### config.mk
export PLATFORM = ihp-sg13g2
export DESIGN_NAME = fifo_rd_packer
export DESIGN_NICKNAME = d
export VERILOG_FILES = /design/src/rtl/fifo_rd_packer.sv
export SDC_FILE = /design/constraint.sdc
export NUM_CORES = 1
export LEC_CHECK = 0
export ABC_CLOCK_PERIOD_IN_PS = 1500
export BUFFER_PORTS_ARGS = -buffer_cell sg13g2_buf_2
export CORE_MARGIN = 18
export CORE_UTILIZATION = 56
export CTS_BUF_LIST = sg13g2_buf_8
export CTS_CLUSTER_DIAMETER = 150
export DETAILED_ROUTE_END_ITERATION = 7
export GPL_ROUTABILITY_DRIVEN = 1
export HOLD_SLACK_MARGIN = 0.08
export PLACE_DENSITY = 0.8
export SLEW_MARGIN = 20
export SYNTH_ARGS = -nofsm -noshare
export SYNTH_HDL_FRONTEND = slang
export SYNTH_SLANG_ARGS = --single-unit
### constraint.sdc
create_clock -name clk_i -period 1.5 [get_ports clk_i]
set_clock_uncertainty 0.05 [all_clocks]
set_input_delay 0.3 -clock clk_i [delete_from_list [all_inputs] [get_ports clk_i]]
set_output_delay 0.3 -clock clk_i [all_outputs]
set_load 0.005 [all_outputs]
### src/rtl/fifo_rd_packer.sv
// Drains 4-bit words from a show-ahead FIFO and packs RATIO of them into one wide
// valid/ready beat; flush emits a partial beat with a lane-keep mask.
module fifo_rd_packer #(
  parameter int unsigned DWIDTH = 4,
  parameter int unsigned RATIO  = 4
) (
  input  logic                     clk_i,
  input  logic                     arst_n_i,
  input  logic [DWIDTH-1:0]        fifo_q_i,
  input  logic                     fifo_empty_i,
  output logic                     fifo_rdreq_o,
  input  logic                     flush_i,
  output logic [DWIDTH*RATIO-1:0]  data_o,
  output logic [RATIO-1:0]         keep_o,
  output logic                     valid_o,
  input  logic                     ready_i,
  output logic                     busy_o
);

  localparam int unsigned CW = (RATIO > 2) ? $clog2(RATIO) : 1;
  localparam int unsigned BW = DWIDTH * RATIO;
  localparam logic [CW-1:0] LAST = CW'(RATIO - 1);

  logic [RATIO-1:0][DWIDTH-1:0] acc_q, acc_n;
  logic [CW-1:0]                cnt_q, cnt_n;
  logic                         flush_pend_q, flush_pend_n;
  logic [BW-1:0]                data_q, data_n;
  logic [RATIO-1:0]             keep_q, keep_n;
  logic                         valid_q, valid_n;
  logic                         busy_q, busy_n;

  logic                         slot_free;
  logic                         rd_ok;
  logic [RATIO-1:0][DWIDTH-1:0] beat;

  // Read acknowledge: the last lane is only taken when the output slot can accept the beat
  always_comb begin
    slot_free = ~valid_q | ready_i;
    rd_ok     = arst_n_i & ~fifo_empty_i & ~flush_i & ~flush_pend_q
              & ~((cnt_q == LAST) & ~slot_free);
  end

  assign fifo_rdreq_o = rd_ok;

  // Next-state for accumulator, lane count, flush flag and output register
  always_comb begin
    acc_n        = acc_q;
    cnt_n        = cnt_q;
    flush_pend_n = flush_pend_q;
    data_n       = data_q;
    keep_n       = keep_q;
    valid_n      = valid_q;
    beat         = acc_q;

    if (valid_q && ready_i) begin
      valid_n = 1'b0;
    end

    if (rd_ok) begin
      if (cnt_q == LAST) begin
        beat[RATIO-1] = fifo_q_i;
        data_n        = beat;
        keep_n        = '1;
        valid_n       = 1'b1;
        cnt_n         = '0;
        acc_n         = '0;
      end else begin
        acc_n[cnt_q] = fifo_q_i;
        cnt_n        = cnt_q + CW'(1);
      end
    end

    // Reads are blocked while pending, so rd_ok and a flush load never coincide
    if (flush_pend_q) begin
      if (cnt_q == '0) begin
        flush_pend_n = 1'b0;
      end else if (slot_free) begin
        for (int k = 0; k < int'(RATIO); k++) begin
          if (CW'(k) < cnt_q) begin
            beat[k]   = acc_q[k];
            keep_n[k] = 1'b1;
          end else begin
            beat[k]   = '0;
            keep_n[k] = 1'b0;
          end
        end
        data_n       = beat;
        valid_n      = 1'b1;
        cnt_n        = '0;
        acc_n        = '0;
        flush_pend_n = 1'b0;
      end
    end else if (flush_i) begin
      flush_pend_n = 1'b1;
    end

    busy_n = (cnt_n != '0) | flush_pend_n;
  end

  // State and output registers
  always_ff @(posedge clk_i or negedge arst_n_i) begin
    if (!arst_n_i) begin
      acc_q        <= '0;
      cnt_q        <= '0;
      flush_pend_q <= 1'b0;
      data_q       <= '0;
      keep_q       <= '0;
      valid_q      <= 1'b0;
      busy_q       <= 1'b0;
    end else begin
      acc_q        <= acc_n;
      cnt_q        <= cnt_n;
      flush_pend_q <= flush_pend_n;
      data_q       <= data_n;
      keep_q       <= keep_n;
      valid_q      <= valid_n;
      busy_q       <= busy_n;
    end
  end

  assign data_o  = data_q;
  assign keep_o  = keep_q;
  assign valid_o = valid_q;
  assign busy_o  = busy_q;

endmodule

==> results of run 1 <==
[cell usage in the layout (no fill, tap or decap), drive strengths merged, types with 6 or more instances in the layout]
master and count:
a21o 13, buf 53, inv 19, nand3 11
nor2 8, dfrbpq 37, nand2 18, nor3 6
o21ai 18
[kinds of logic after synthesis]
logic type | synth area share [%]
compound gates | 13.14
buf+inv | 5.197
flops | 59.68
mux | 2.390
simple gates | 19.59
[final timing paths]
kind	from	end	slack, ns	depth (start not counted)
setup / recovery	cnt_q[0]	fifo_rdreq_o	0.16	5
hold / removal	acc_q[0]	acc_q[0]	0.24	2
setup reg to reg	cnt_q[0]	data_o[13]	0.23	5
hold reg to reg	acc_q[0]	acc_q[0]	0.24	2
max in group asynchronous	arst_n_i	acc_q[11]	0.61	3
min in group asynchronous	arst_n_i	valid_o	0.29	1
[area by class of cell]
class                      instances  area (sq um)
sequential                        37          1813
timing repair buffer              44         382.8
multi-input combinational        109          1067
fill                             256          1662
clock inverter                     3         16.33
clock buffer                       9         212.3
inverter                          16         87.09
[state kept, by name, summed over array words and instances, names as in the netlist]
name,flops
data_o,16
valid_o,1
keep_o,4
acc_q,12
busy_o,1
cnt_q,2
flush_pend_q,1
[power groups by stage]
stage / Sequential (mW) / Combinational (mW) / Clock, mW
3_5_place_dp: 1.93 / 0.634 / 0
6_report: 1.92 / 0.635 / 0.702
4_1_cts: 1.92 / 0.642 / 0.709
2_1_floorplan: 1.89 / 0.378 / 0
5_1_grt: 1.95 / 0.717 / 0.749
3_3_place_gp: 1.92 / 0.611 / 0
[per-layer routing]
metal	share of wire (%)	wire [microns]	vias to the layer above
Metal5	0	0	-
Metal4	3.8	213	0
Metal3	40	2293	45
Metal2	56	3156	644
Metal1	-	-	697
[worst max-delay path, delay by kind of cell (launching register included)]
kind | cells | cell delay (ns)
and+or+nand+nor | 3 | 0.34
DFF | 1 | 0.26
buffers and inverters | 2 | 0.22
==> impl_results.rst, run 1 <==
.. list-table::
   :header-rows: 1

   * - Metric
     - Value
   * - Total number of H-tree levels
     - 3
   * - Sink count of the clock tree
     - 37
   * - Placed wire-length estimate after detailed placement
     - 4482 microns
   * - # IOs
     - 32
   * - Hold violation total from the final report
     - 0
   * - Antenna violations before repair
     - 0
   * - Worst path cell trace
     - buf_1 -> and2_1 -> nand2b_1 -> and2_1 -> buf_2
   * - Layer carrying the most global-route usage
     - Metal2
   * - Number of search-and-repair iterations in the first detailed-routing pass
     - 4
   * - Metal4 capacity usage during global routing
     - 0%
   * - Placement Cell Area
     - 3349 sq um
   * - CP max-delay cell
     - dfrbpq_1
   * - Number of global-route vias before repair
     - 1,378
   * - Avg Cell Area, Syn
     - 17.87 sq um
   * - Final cycle utilization of the critical path
     - 89.45%
   * - Internal Dissipation
     - 2.538 mW
   * - Most common library cells after synthesis
     - 37 x dfrbpq_1, 18 x o21ai_1, 17 x nand2_1
   * - Number of setup violations in the final report
     - 0
   * - Clock slew seen by the registers of the worst setup and hold paths
     - 0.03 ns
   * - Final antenna diode count
     - 0
   * - Status
     - finished, final reports clean
   * - Highest attainable clock frequency
     - 0.7453 GHz
   * - Relative area change from synthesis to final layout
     - 17.80%
   * - Critical Path Sink Type
     - output port
   * - Max-fanout violation count
     - 0
   * - Count leader, synth
     - dfrbpq_1
   * - Floorplan Core Area
     - 5240 sq um
   * - Die area
     - 12,020 sq um
   * - Metal2 track demand over resource in global routing
     - 19.02%
   * - Leftover overflow at the end of global routing
     - 0
   * - Total nets after synthesis
     - 179
   * - Count of distinct cell types in the synthesized netlist
     - 26
   * - Cell type with the largest total area after synthesis
     - dfrbpq_1
   * - Library cell used as clock root buffer
     - buf_8
   * - DR vias/cell
     - 6.358
   * - Starting DRC count in detailed routing
     - 144
   * - Post-route non-filler standard cell count
     - 218
   * - Switching share of power
     - 22.01%
   * - Part of the total power dissipated in the clock network
     - 21.6%
   * - Die Y-Extent
     - 109.6 microns
   * - Worst ir drop on vdd
     - 5.515 mV
   * - Post-synth design cell area
     - 3037 sq um
   * - Static leakage
     - 125.3 nW
   * - Min Hold Slack
     - 0.2367 ns
   * - Placement-stage worst setup slack
     - 0.1120 ns
   * - Most frequent CP cell
     - and2_1
   * - Layout cell share with drive strength beyond 1
     - 20.18%
   * - Setup bufs post-CTS
     - 0
   * - Net load switching power
     - 0.7163 mW
   * - Global-route wire length before repair
     - 9223 microns
   * - Floorplan die width
     - 109.6 microns
   * - Number of max-slew violations in the final report
     - 0
   * - Final Cell Area
     - 3578 sq um
   * - Clock latency reported for the late side of the worst-skew pair
     - 0.17 ns
   * - Type of origin of the critical path
     - flop
   * - CTS resizes
     - 0
   * - Average wire per cell in the routed design
     - 25.98 microns
   * - Number of buffers inserted by port buffering
     - 31
   * - Metal3 demand-to-capacity share in global routing
     - 10.19%
   * - Maximum single-stage delay on the critical path
     - 0.26 ns
   * - Core Util, Final
     - 68.28%
   * - # hold bufs at CTS
     - 0
   * - Remaining number of nets flagged by the antenna check after routing
     - 0
   * - Post-Route Setup TNS
     - 0 ns
   * - Slew margin rel.
     - 84.37%
   * - Min setup slack post-route
     - 0.1582 ns
   * - Global placer's final weighted congestion
     - 0.5073
   * - Total of max-cap violations
     - 0
   * - Initial Util
     - 57.96%
   * - Deepest clock path buffer count
     - 2
   * - Global Route Usage Sum
     - 7.010%
   * - Comb power frac
     - 19.5%
   * - Post-layout minimum cycle time
     - 1.342 ns
   * - Final routed DRC violation total
     - 0
   * - Worst EP required
     - 1.15 ns
   * - Unrepaired setup endpoints after global routing
     - false
   * - Post-Place Cells
     - 206
   * - Power density over cell area
     - 909.5 nW/um^2
   * - Total Power
     - 3.254 mW
   * - Total via count in the routed design
     - 1,386
   * - Synth warnings
     - 1
   * - Proportion of synthesized chip area in sequential cells
     - 59.68%
   * - Core Rows
     - 19
   * - Type of the worst min-delay path
     - flop to flop
   * - Transition time at the pin with the least slew margin
     - 0.3919 ns
   * - Biggest area contributors in the synthesized netlist
     - dfrbpq_1 60%, a21o_1 5.4%, o21ai_1 5.4%
   * - Area fraction of the dominant cell type after synthesis
     - 59.68%
   * - Nets
     - 226
   * - FF+latch count, synth
     - 37
   * - Prevailing post-synth register cell
     - dfrbpq_1
   * - TritonCTS clock tree
     - built
   * - Path type of the worst setup path
     - flop to output port
   * - Endpoint arrival time on the critical path
     - 0.99 ns
   * - Critical-path maximum fanout
     - 8
   * - Portion of total power attributed to sequential cells
     - 58.9%
   * - Number of buffers inserted during clock tree synthesis
     - 9
   * - Synth Instances
     - 170
   * - Well tap count
     - 0
   * - Final Routed Wirelength
     - 5663 microns
   * - Maximum number of pins on one net before global-route repair
     - 9
Power figures use the tool's default switching activity.
==> run 2: changes to the inputs <==
--- a/config.mk
+++ b/config.mk
@@ -5,6 +5,7 @@
 export SDC_FILE = /design/constraint.sdc
 export NUM_CORES = 1
 export LEC_CHECK = 0
+export ABC_AREA = 1
 export ABC_CLOCK_PERIOD_IN_PS = 1500
 export BUFFER_PORTS_ARGS = -buffer_cell sg13g2_buf_2
 export CORE_MARGIN = 18
@@ -14,7 +15,8 @@
 export DETAILED_ROUTE_END_ITERATION = 7
 export GPL_ROUTABILITY_DRIVEN = 1
 export HOLD_SLACK_MARGIN = 0.08
-export PLACE_DENSITY = 0.8
+export PLACE_DENSITY = 0.81
+export REMOVE_ABC_BUFFERS = 1
 export SLEW_MARGIN = 20
 export SYNTH_ARGS = -nofsm -noshare
 export SYNTH_HDL_FRONTEND = slang
==> run 2 against run 1 <==
  * Final area down 2.4%
  * Synthesized area shrank 3.0%
  * Hold slack is essentially flat
  * Via count fell by 6.6%
  * Register-to-register slack improved by 0.04 ns
  * Largest cell class unchanged
  * Highest routed layer unchanged
==> impl_results.rst, run 2 <==
.. list-table::
   :header-rows: 1

   * - Metric
     - Value
   * - Number of buffers inserted during clock tree synthesis
     - 9 (unchanged)
   * - Number of buffers inserted by port buffering
     - 31 (unchanged)
   * - Power density over cell area
     - 908.8 nW/um^2 (about the same)
   * - Synth Instances
     - 180 (+5.9%)
   * - Avg Cell Area, Syn
     - 16.37 sq um (-8.4%)
   * - Type of the worst min-delay path
     - flop to flop
   * - Count of fill cells added during filler insertion
     - 231 (-9.8%)
   * - Final cycle utilization of the critical path
     - 81.77% (-7.7 points)
   * - Critical Path Sink Type
     - flop
   * - Hold violation total from the final report
     - 0 (unchanged)
   * - Deepest clock path buffer count
     - 2 (unchanged)
   * - Number of search-and-repair iterations in the first detailed-routing pass
     - 4 (unchanged)
   * - Die Y-Extent
     - 108.5 microns (-1.0%)
   * - Placement Cell Area
     - 3262 sq um (-2.6%)
   * - # IOs
     - 32 (unchanged)
   * - DR vias/cell
     - 5.626 (-12%)
   * - Floorplan Core Area
     - 4899 sq um (-6.5%)
   * - Leftover overflow at the end of global routing
     - 0 (unchanged)
   * - Capture point of the worst reg-to-reg path
     - acc_q[5]
   * - Critical-path maximum fanout
     - 4 (-4)
   * - Final Cell Area
     - 3491 sq um (-2.4%)
   * - Proportion of synthesized chip area in sequential cells
     - 61.52% (+1.8 points)
   * - Static leakage
     - 108.5 nW (-13%)
   * - TritonCTS clock tree
     - built
   * - Clock latency reported for the late side of the worst-skew pair
     - 0.17 ns (about the same)
   * - Min Hold Slack
     - 0.2365 ns (-0.0002760 ns)
   * - Global placer's final weighted congestion
     - 0.5008 (-1.3%)
   * - Most common cell after layout, fill and taps aside
     - nand2_1
   * - Final Routed Wirelength
     - 5244 microns (-7.4%)
   * - Setup bufs post-CTS
     - 0 (unchanged)
   * - Sink count of the clock tree
     - 37 (unchanged)
   * - Relative area change from synthesis to final layout
     - 18.47%
   * - Maximum number of pins on one net before global-route repair
     - 9 (unchanged)
   * - Cell depth of the worst flop-to-flop path
     - 7 (+2)
   * - Count leader, synth
     - nand2_1
   * - # hold bufs at CTS
     - 0 (unchanged)
   * - Max FFs per register
     - 16 (unchanged)
   * - Most common library cells after synthesis
     - 42 x nand2_1, 37 x dfrbpq_1, 32 x inv_1
   * - Nets
     - 238 (+5.3%)
   * - Post-layout minimum cycle time
     - 1.227 ns (-0.1153 ns)
   * - Highest attainable clock frequency
     - 0.8153 GHz (+9.4%)
   * - Biggest area contributors in the synthesized netlist
     - dfrbpq_1 62%, nand2_1 10%, o21ai_1 7.4%
   * - Final routed DRC violation total
     - 0 (unchanged)
   * - Path type of the worst setup path
     - flop to flop
   * - Remaining number of nets flagged by the antenna check after routing
     - 0 (unchanged)
   * - Worst ir drop on vdd
     - 11.01 mV (+100%)
   * - Unrepaired setup endpoints after global routing
     - false
   * - FF+latch count, synth
     - 37 (unchanged)
   * - Average wire per cell in the routed design
     - 22.80 microns (-12%)
   * - Placed wire-length estimate after detailed placement
     - 4132 microns (-7.8%)
   * - Clock slew seen by the registers of the worst setup and hold paths
     - 0.03 ns (about the same)
   * - Slew margin rel.
     - 88.83% (+4.5 points)
   * - Leading cell types in the layout, fill and taps excluded
     - 42 x nand2_1, 37 x dfrbpq_1, 35 x inv_1
   * - Total number of H-tree levels
     - 3 (unchanged)
   * - Prevailing post-synth register cell
     - dfrbpq_1
   * - Post-Route Setup TNS
     - 0 ns (unchanged)
   * - Reg-to-reg critical path startpoint
     - flush_pend_q
   * - Endpoint arrival time on the critical path
     - 1.21 ns (+0.22 ns)
   * - Post-synth design cell area
     - 2947 sq um (-3.0%)
   * - Worst setup startpoint
     - flush_pend_q
   * - CTS resizes
     - 0 (unchanged)
   * - Die area
     - 11,780 sq um (-2.0%)
   * - Antenna violations before repair
     - 0 (unchanged)
   * - Starting DRC count in detailed routing
     - 70 (-51%)
   * - Worst EP required
     - 1.48 ns (+0.33 ns)
   * - Global Route Usage Sum
     - 6.452% (-0.56 points)
   * - Status
     - finished, final reports clean
   * - Layout cell share with drive strength beyond 1
     - 23.48% (+3.3 points)
   * - Area fraction of the dominant cell type after synthesis
     - 61.52% (+1.8 points)
   * - Worst setup path endpoint
     - acc_q[5]
   * - Type of origin of the critical path
     - flop
   * - Final antenna diode count
     - 0 (unchanged)
   * - Synth warnings
     - 1 (unchanged)
   * - Initial Util
     - 60.15% (+2.2 points)
   * - Number of setup violations in the final report
     - 0 (unchanged)
   * - Total via count in the routed design
     - 1,294 (-6.6%)
   * - Number of global-route vias before repair
     - 1,309 (-5.0%)
   * - Reg-to-reg setup timing slack
     - 0.27 ns (+0.04 ns)
   * - Well tap count
     - 0 (unchanged)
   * - Max-fanout violation count
     - 0 (unchanged)
   * - Total of max-cap violations
     - 0 (unchanged)
   * - Cell type with the largest total area after synthesis
     - dfrbpq_1
   * - Number of max-slew violations in the final report
     - 0 (unchanged)
   * - Library cell used as clock root buffer
     - buf_8
   * - Count of distinct cell types in the synthesized netlist
     - 20 (-23%)
   * - Core Rows
     - 18 (-1)
   * - Floorplan die width
     - 108.5 microns (-1.0%)
   * - Global-route wire length before repair
     - 8344 microns (-9.5%)
   * - Transition time at the pin with the least slew margin
     - 0.2800 ns (-0.1119 ns)
-- run 2: cell type report --
cell class	count	area (sq um)	area share [%]
clock buffers	9	212.3	6.081
clock inverters	3	16.33	0.4678
inverters	34	192.3	5.509
multi-input cells	107	909.0	26.04
flip-flops and latches	37	1813	51.92
repair buffers	40	348.4	9.979
-- run 2: how the worst min path moves through the flow --
stage	from	end	slack, ns	cells past startpoint
3_3_place_gp	data_o[2]	data_o[2]	0.23	2
4_1_cts	data_o[2]	data_o[2]	0.24	2
5_1_grt	keep_o[0]	keep_o[0]	0.25	1
2_1_floorplan	acc_q[8]	data_o[8]	0.22	2
6_report	data_o[2]	data_o[2]	0.24	2
3_5_place_dp	data_o[3]	data_o[3]	0.23	2
-- run 2: routing by layer --
metal	share of wire, %	wire length (microns)	GRT usage [%]	vias to the layer above
Metal1	-	-	-	691
Metal2	54	2837	16.43	577
Metal3	45	2346	10.20	26
Metal4	1.1	60	0	0
Metal5	0	0	0	-
-- run 2: metrics by stage --
step	std cells	setup slack, ns	util (%)	power, mW
after floorplan	178	0.3469	-	2.205
after global placement	218	0.2610	66.59	2.448
after detailed placement	218	0.1690	66.59	2.479
after CTS	230	0.2846	71.26	3.188
after global routing	230	0.1679	71.26	3.320
final	230	0.2735	71.26	3.173
-- run 2: logic make-up (layout without fill, tap and decap cells) --
family / Yosys count / after routing / share of synthesized area, %
buffers and inverters: 36 / 86 / 7.636
DFF: 37 / 37 / 61.52
AOI/OAI and AO/OA: 29 / 29 / 9.112
and+or+nand+nor: 78 / 78 / 21.74
-- run 2: power breakdown --
group          internal, mW  total (mW)  switching [mW]
logic                 0.236       0.584           0.348
clock network         0.445       0.703           0.257
registers              1.77        1.89           0.115
-- run 2: worst max-delay path, stage by stage (launching register included) --
cell and delay (ns):
dfrbpq_1 0.20, inv_1 0.08, nand2_1 0.07, nor2_1 0.14
nand3_1 0.23, nor2_1 0.18, nand2_1 0.09, o21ai_1 0.05
==> run 3: changes to the inputs <==
--- a/config.mk
+++ b/config.mk
@@ -6,7 +6,7 @@
 export NUM_CORES = 1
 export LEC_CHECK = 0
 export ABC_AREA = 1
-export ABC_CLOCK_PERIOD_IN_PS = 1500
+export ABC_CLOCK_PERIOD_IN_PS = 1300
 export BUFFER_PORTS_ARGS = -buffer_cell sg13g2_buf_2
 export CORE_MARGIN = 18
 export CORE_UTILIZATION = 56
==> constraint.sdc (replaced) <==
create_clock -name clk_i -period 1.3 [get_ports clk_i]
set_clock_uncertainty 0.05 [all_clocks]
set_input_delay 0.26 -clock clk_i [delete_from_list [all_inputs] [get_ports clk_i]]
set_output_delay 0.26 -clock clk_i [all_outputs]
set_load 0.005 [all_outputs]
==> run 3 against run 2 <==
  * Sequential cell count is the same
  * Hold slack is essentially flat
  * Clock-buffer cell count is the same
  * Sequential power grew 15%
  * Routed wire length shrank 0.78%
  * First-iteration DRC count grew 57%
  * Critical path depth is the same
==> impl_results.rst, run 3 (same netlist as run 2, synthesis figures left out) <==
.. list-table::
   :header-rows: 1

   * - Metric
     - Value
   * - Number of global-route vias before repair
     - 1,326 (+1.3%)
   * - Die Y-Extent
     - 108.5 microns (unchanged)
   * - Deepest clock path buffer count
     - 2 (unchanged)
   * - Sink count of the clock tree
     - 37 (unchanged)
   * - Well tap count
     - 0 (unchanged)
   * - Type of the worst min-delay path
     - flop to flop
   * - Net load switching power
     - 0.8196 mW (+14%)
   * - Global-route wire length before repair
     - 8481 microns (+1.6%)
   * - Clock slew seen by the registers of the worst setup and hold paths
     - 0.03 ns (about the same)
   * - Transition time at the pin with the least slew margin
     - 0.2333 ns (-0.04664 ns)
   * - Hold violation total from the final report
     - 0 (unchanged)
   * - Post-Place Cells
     - 220 (+0.92%)
   * - Clock latency reported for the late side of the worst-skew pair
     - 0.17 ns (about the same)
   * - Worst path cell trace
     - nand2_2 -> inv_1 -> nand2_1 -> nand3_1 -> buf_1 -> nand2_1 -> o21ai_1
   * - Library cell used as clock root buffer
     - buf_8
   * - Global placer's final weighted congestion
     - 0.4991 (-0.34%)
   * - Total routed wire length on the Metal2 layer
     - 2690 microns (-5.2%)
   * - Relative area change from synthesis to final layout
     - 19.46%
   * - Kind of cell with the highest combined delay on the critical path
     - simple AND/OR/NAND/NOR gates
   * - Placed wire-length estimate after detailed placement
     - 4080 microns (-1.3%)
   * - Antenna violations before repair
     - 0 (unchanged)
   * - Total of max-cap violations
     - 0 (unchanged)
   * - Metal4 wirelength from detailed routing
     - 105 microns (+75%)
   * - Static leakage
     - 105.1 nW (-3.1%)
   * - TritonCTS clock tree
     - built
   * - Power density over cell area
     - 1040 nW/um^2 (+14%)
   * - # hold bufs at CTS
     - 0 (unchanged)
   * - Starting DRC count in detailed routing
     - 110 (+57%)
   * - Setup bufs post-CTS
     - 0 (unchanged)
   * - Critical Path Sink Type
     - flop
   * - Post-Route Setup TNS
     - 0 ns (unchanged)
   * - # IOs
     - 32 (unchanged)
   * - Leftover overflow at the end of global routing
     - 0 (unchanged)
   * - Part of the total power dissipated in the clock network
     - 21.9% (-0.2 points)
   * - Floorplan Core Area
     - 4899 sq um (unchanged)
   * - Path type of the worst setup path
     - flop to flop
   * - DR vias/cell
     - 5.733 (+1.9%)
   * - Max FFs per register
     - 16 (unchanged)
   * - Status
     - finished, final reports clean
   * - Placement-stage worst setup slack
     - 0.08704 ns (-0.08200 ns)
   * - Endpoint arrival time on the critical path
     - 1.13 ns (-0.08 ns)
   * - Worst ir drop on vdd
     - 12.86 mV (+17%)
   * - Maximum single-stage delay on the critical path
     - 0.26 ns (+0.03 ns)
   * - Final Cell Area
     - 3520 sq um (+0.83%)
   * - Leading cell types in the layout, fill and taps excluded
     - 41 x nand2_1, 37 x dfrbpq_1, 35 x inv_1
   * - Number of setup violations in the final report
     - 0 (unchanged)
   * - Remaining number of nets flagged by the antenna check after routing
     - 0 (unchanged)
   * - Internal Dissipation
     - 2.840 mW (+16%)
   * - Total number of H-tree levels
     - 3 (unchanged)
   * - Number of search-and-repair iterations in the first detailed-routing pass
     - 4 (unchanged)
   * - Floorplan die width
     - 108.5 microns (unchanged)
   * - CTS resizes
     - 0 (unchanged)
   * - Average wire per cell in the routed design
     - 22.43 microns (-1.6%)
   * - Count of fill cells added during filler insertion
     - 241 (+4.3%)
   * - Post-route non-filler standard cell count
     - 232 (+0.87%)
   * - Nets
     - 240 (+0.84%)
   * - Maximum number of pins on one net before global-route repair
     - 9 (unchanged)
   * - Slew margin rel.
     - 90.70% (+1.9 points)
   * - Core Rows
     - 18 (unchanged)
   * - Final Routed Wirelength
     - 5203 microns (-0.78%)
   * - Initial Util
     - 60.15% (unchanged)
   * - Global Route Usage Sum
     - 6.503% (+0.052 points)
   * - Number of buffers inserted during clock tree synthesis
     - 9 (unchanged)
   * - Most common cell after layout, fill and taps aside
     - nand2_1
   * - Portion of total power attributed to sequential cells
     - 59.4% (about the same)
   * - Highest attainable clock frequency
     - 0.8620 GHz (+5.7%)
   * - Min setup slack post-route
     - 0.1399 ns (-0.1336 ns)
   * - Number of max-slew violations in the final report
     - 0 (unchanged)
   * - Switching share of power
     - 22.40% (-0.31 points)
   * - Most frequent CP cell
     - nand2_1
   * - Unrepaired setup endpoints after global routing
     - false
   * - Layout cell share with drive strength beyond 1
     - 24.57% (+1.1 points)
   * - Post-layout minimum cycle time
     - 1.160 ns (-0.06642 ns)
   * - Final cycle utilization of the critical path
     - 89.24% (+7.5 points)
   * - Final routed DRC violation total
     - 0 (unchanged)
   * - Worst EP required
     - 1.27 ns (-0.21 ns)
   * - Placement Cell Area
     - 3284 sq um (+0.67%)
   * - Count of buffer and inverter cells on the critical path
     - 2 (+1)
   * - Number of buffers inserted by port buffering
     - 31 (unchanged)
   * - Final antenna diode count
     - 0 (unchanged)
   * - Die area
     - 11,780 sq um (unchanged)
   * - CP max-delay cell
     - dfrbpq_1
   * - Metal3 wire length
     - 2407 microns (+2.6%)
   * - Comb power frac
     - 18.6% (+0.2 points)
   * - Max-fanout violation count
     - 0 (unchanged)
   * - Critical-path maximum fanout
     - 6 (+2)
   * - Total via count in the routed design
     - 1,330 (+2.8%)
   * - Type of origin of the critical path
     - flop
==> run 3: path summary, 6_finish.rpt <==
path	from	end	slack, ns	cells after the start
worst max-delay path	cnt_q[1]	acc_q[4]	0.14	7
worst min-delay path	keep_o[0]	keep_o[0]	0.24	1
worst max register to register	cnt_q[1]	acc_q[4]	0.14	7
worst min register to register	keep_o[0]	keep_o[0]	0.24	1
max in group asynchronous	arst_n_i	keep_o[0]	0.25	4
min in group asynchronous	arst_n_i	acc_q[8]	0.39	2
==> run 3: cell type report <==
type / instances / area [sq um] / area share (%)
Inverter: 34 / 192.3 / 5.464
Sequential cell: 37 / 1813 / 51.49
Clock buffer: 9 / 212.3 / 6.031
Timing Repair Buffer: 42 / 370.1 / 10.52
Multi-Input combinational cell: 107 / 916.3 / 26.03
Clock inverter: 3 / 16.33 / 0.4639
==> run 3: metal layers <==
metal | global-route usage [%] | up-vias | share of wire, %
Metal4 | 0 | 0 | 2.0
Metal5 | 0 | - | 0
Metal2 | 15.94 | 610 | 52
Metal3 | 10.73 | 29 | 46
Metal1 | - | 691 | -
==> run 3: power by group through the flow <==
stage | clock network (mW) | logic [mW] | registers (mW)
after global routing | 0.859 | 0.775 | 2.20
final | 0.803 | 0.682 | 2.17
after floorplan | 0 | 0.385 | 2.16
after global placement | 0 | 0.656 | 2.17
after detailed placement | 0 | 0.678 | 2.19
after CTS | 0.821 | 0.683 | 2.17
==> run 3: worst register-to-register path: stages (launching register included) <==
cell and delay [ns]:
dfrbpq_1 0.26, nand2_2 0.13, inv_1 0.09, nand2_1 0.06, nand3_1 0.06, buf_1 0.10
nand2_1 0.12, o21ai_1 0.15
==> run 3: stage by stage <==
stage	util [%]	total power [mW]	hold slack [ns]
floorplan	-	2.544	0.2180
global placement	67.04	2.829	0.2274
detailed placement	67.04	2.864	0.2312
CTS	71.70	3.679	0.2394
global route	71.85	3.837	0.2515
finish	71.85	3.659	0.2367
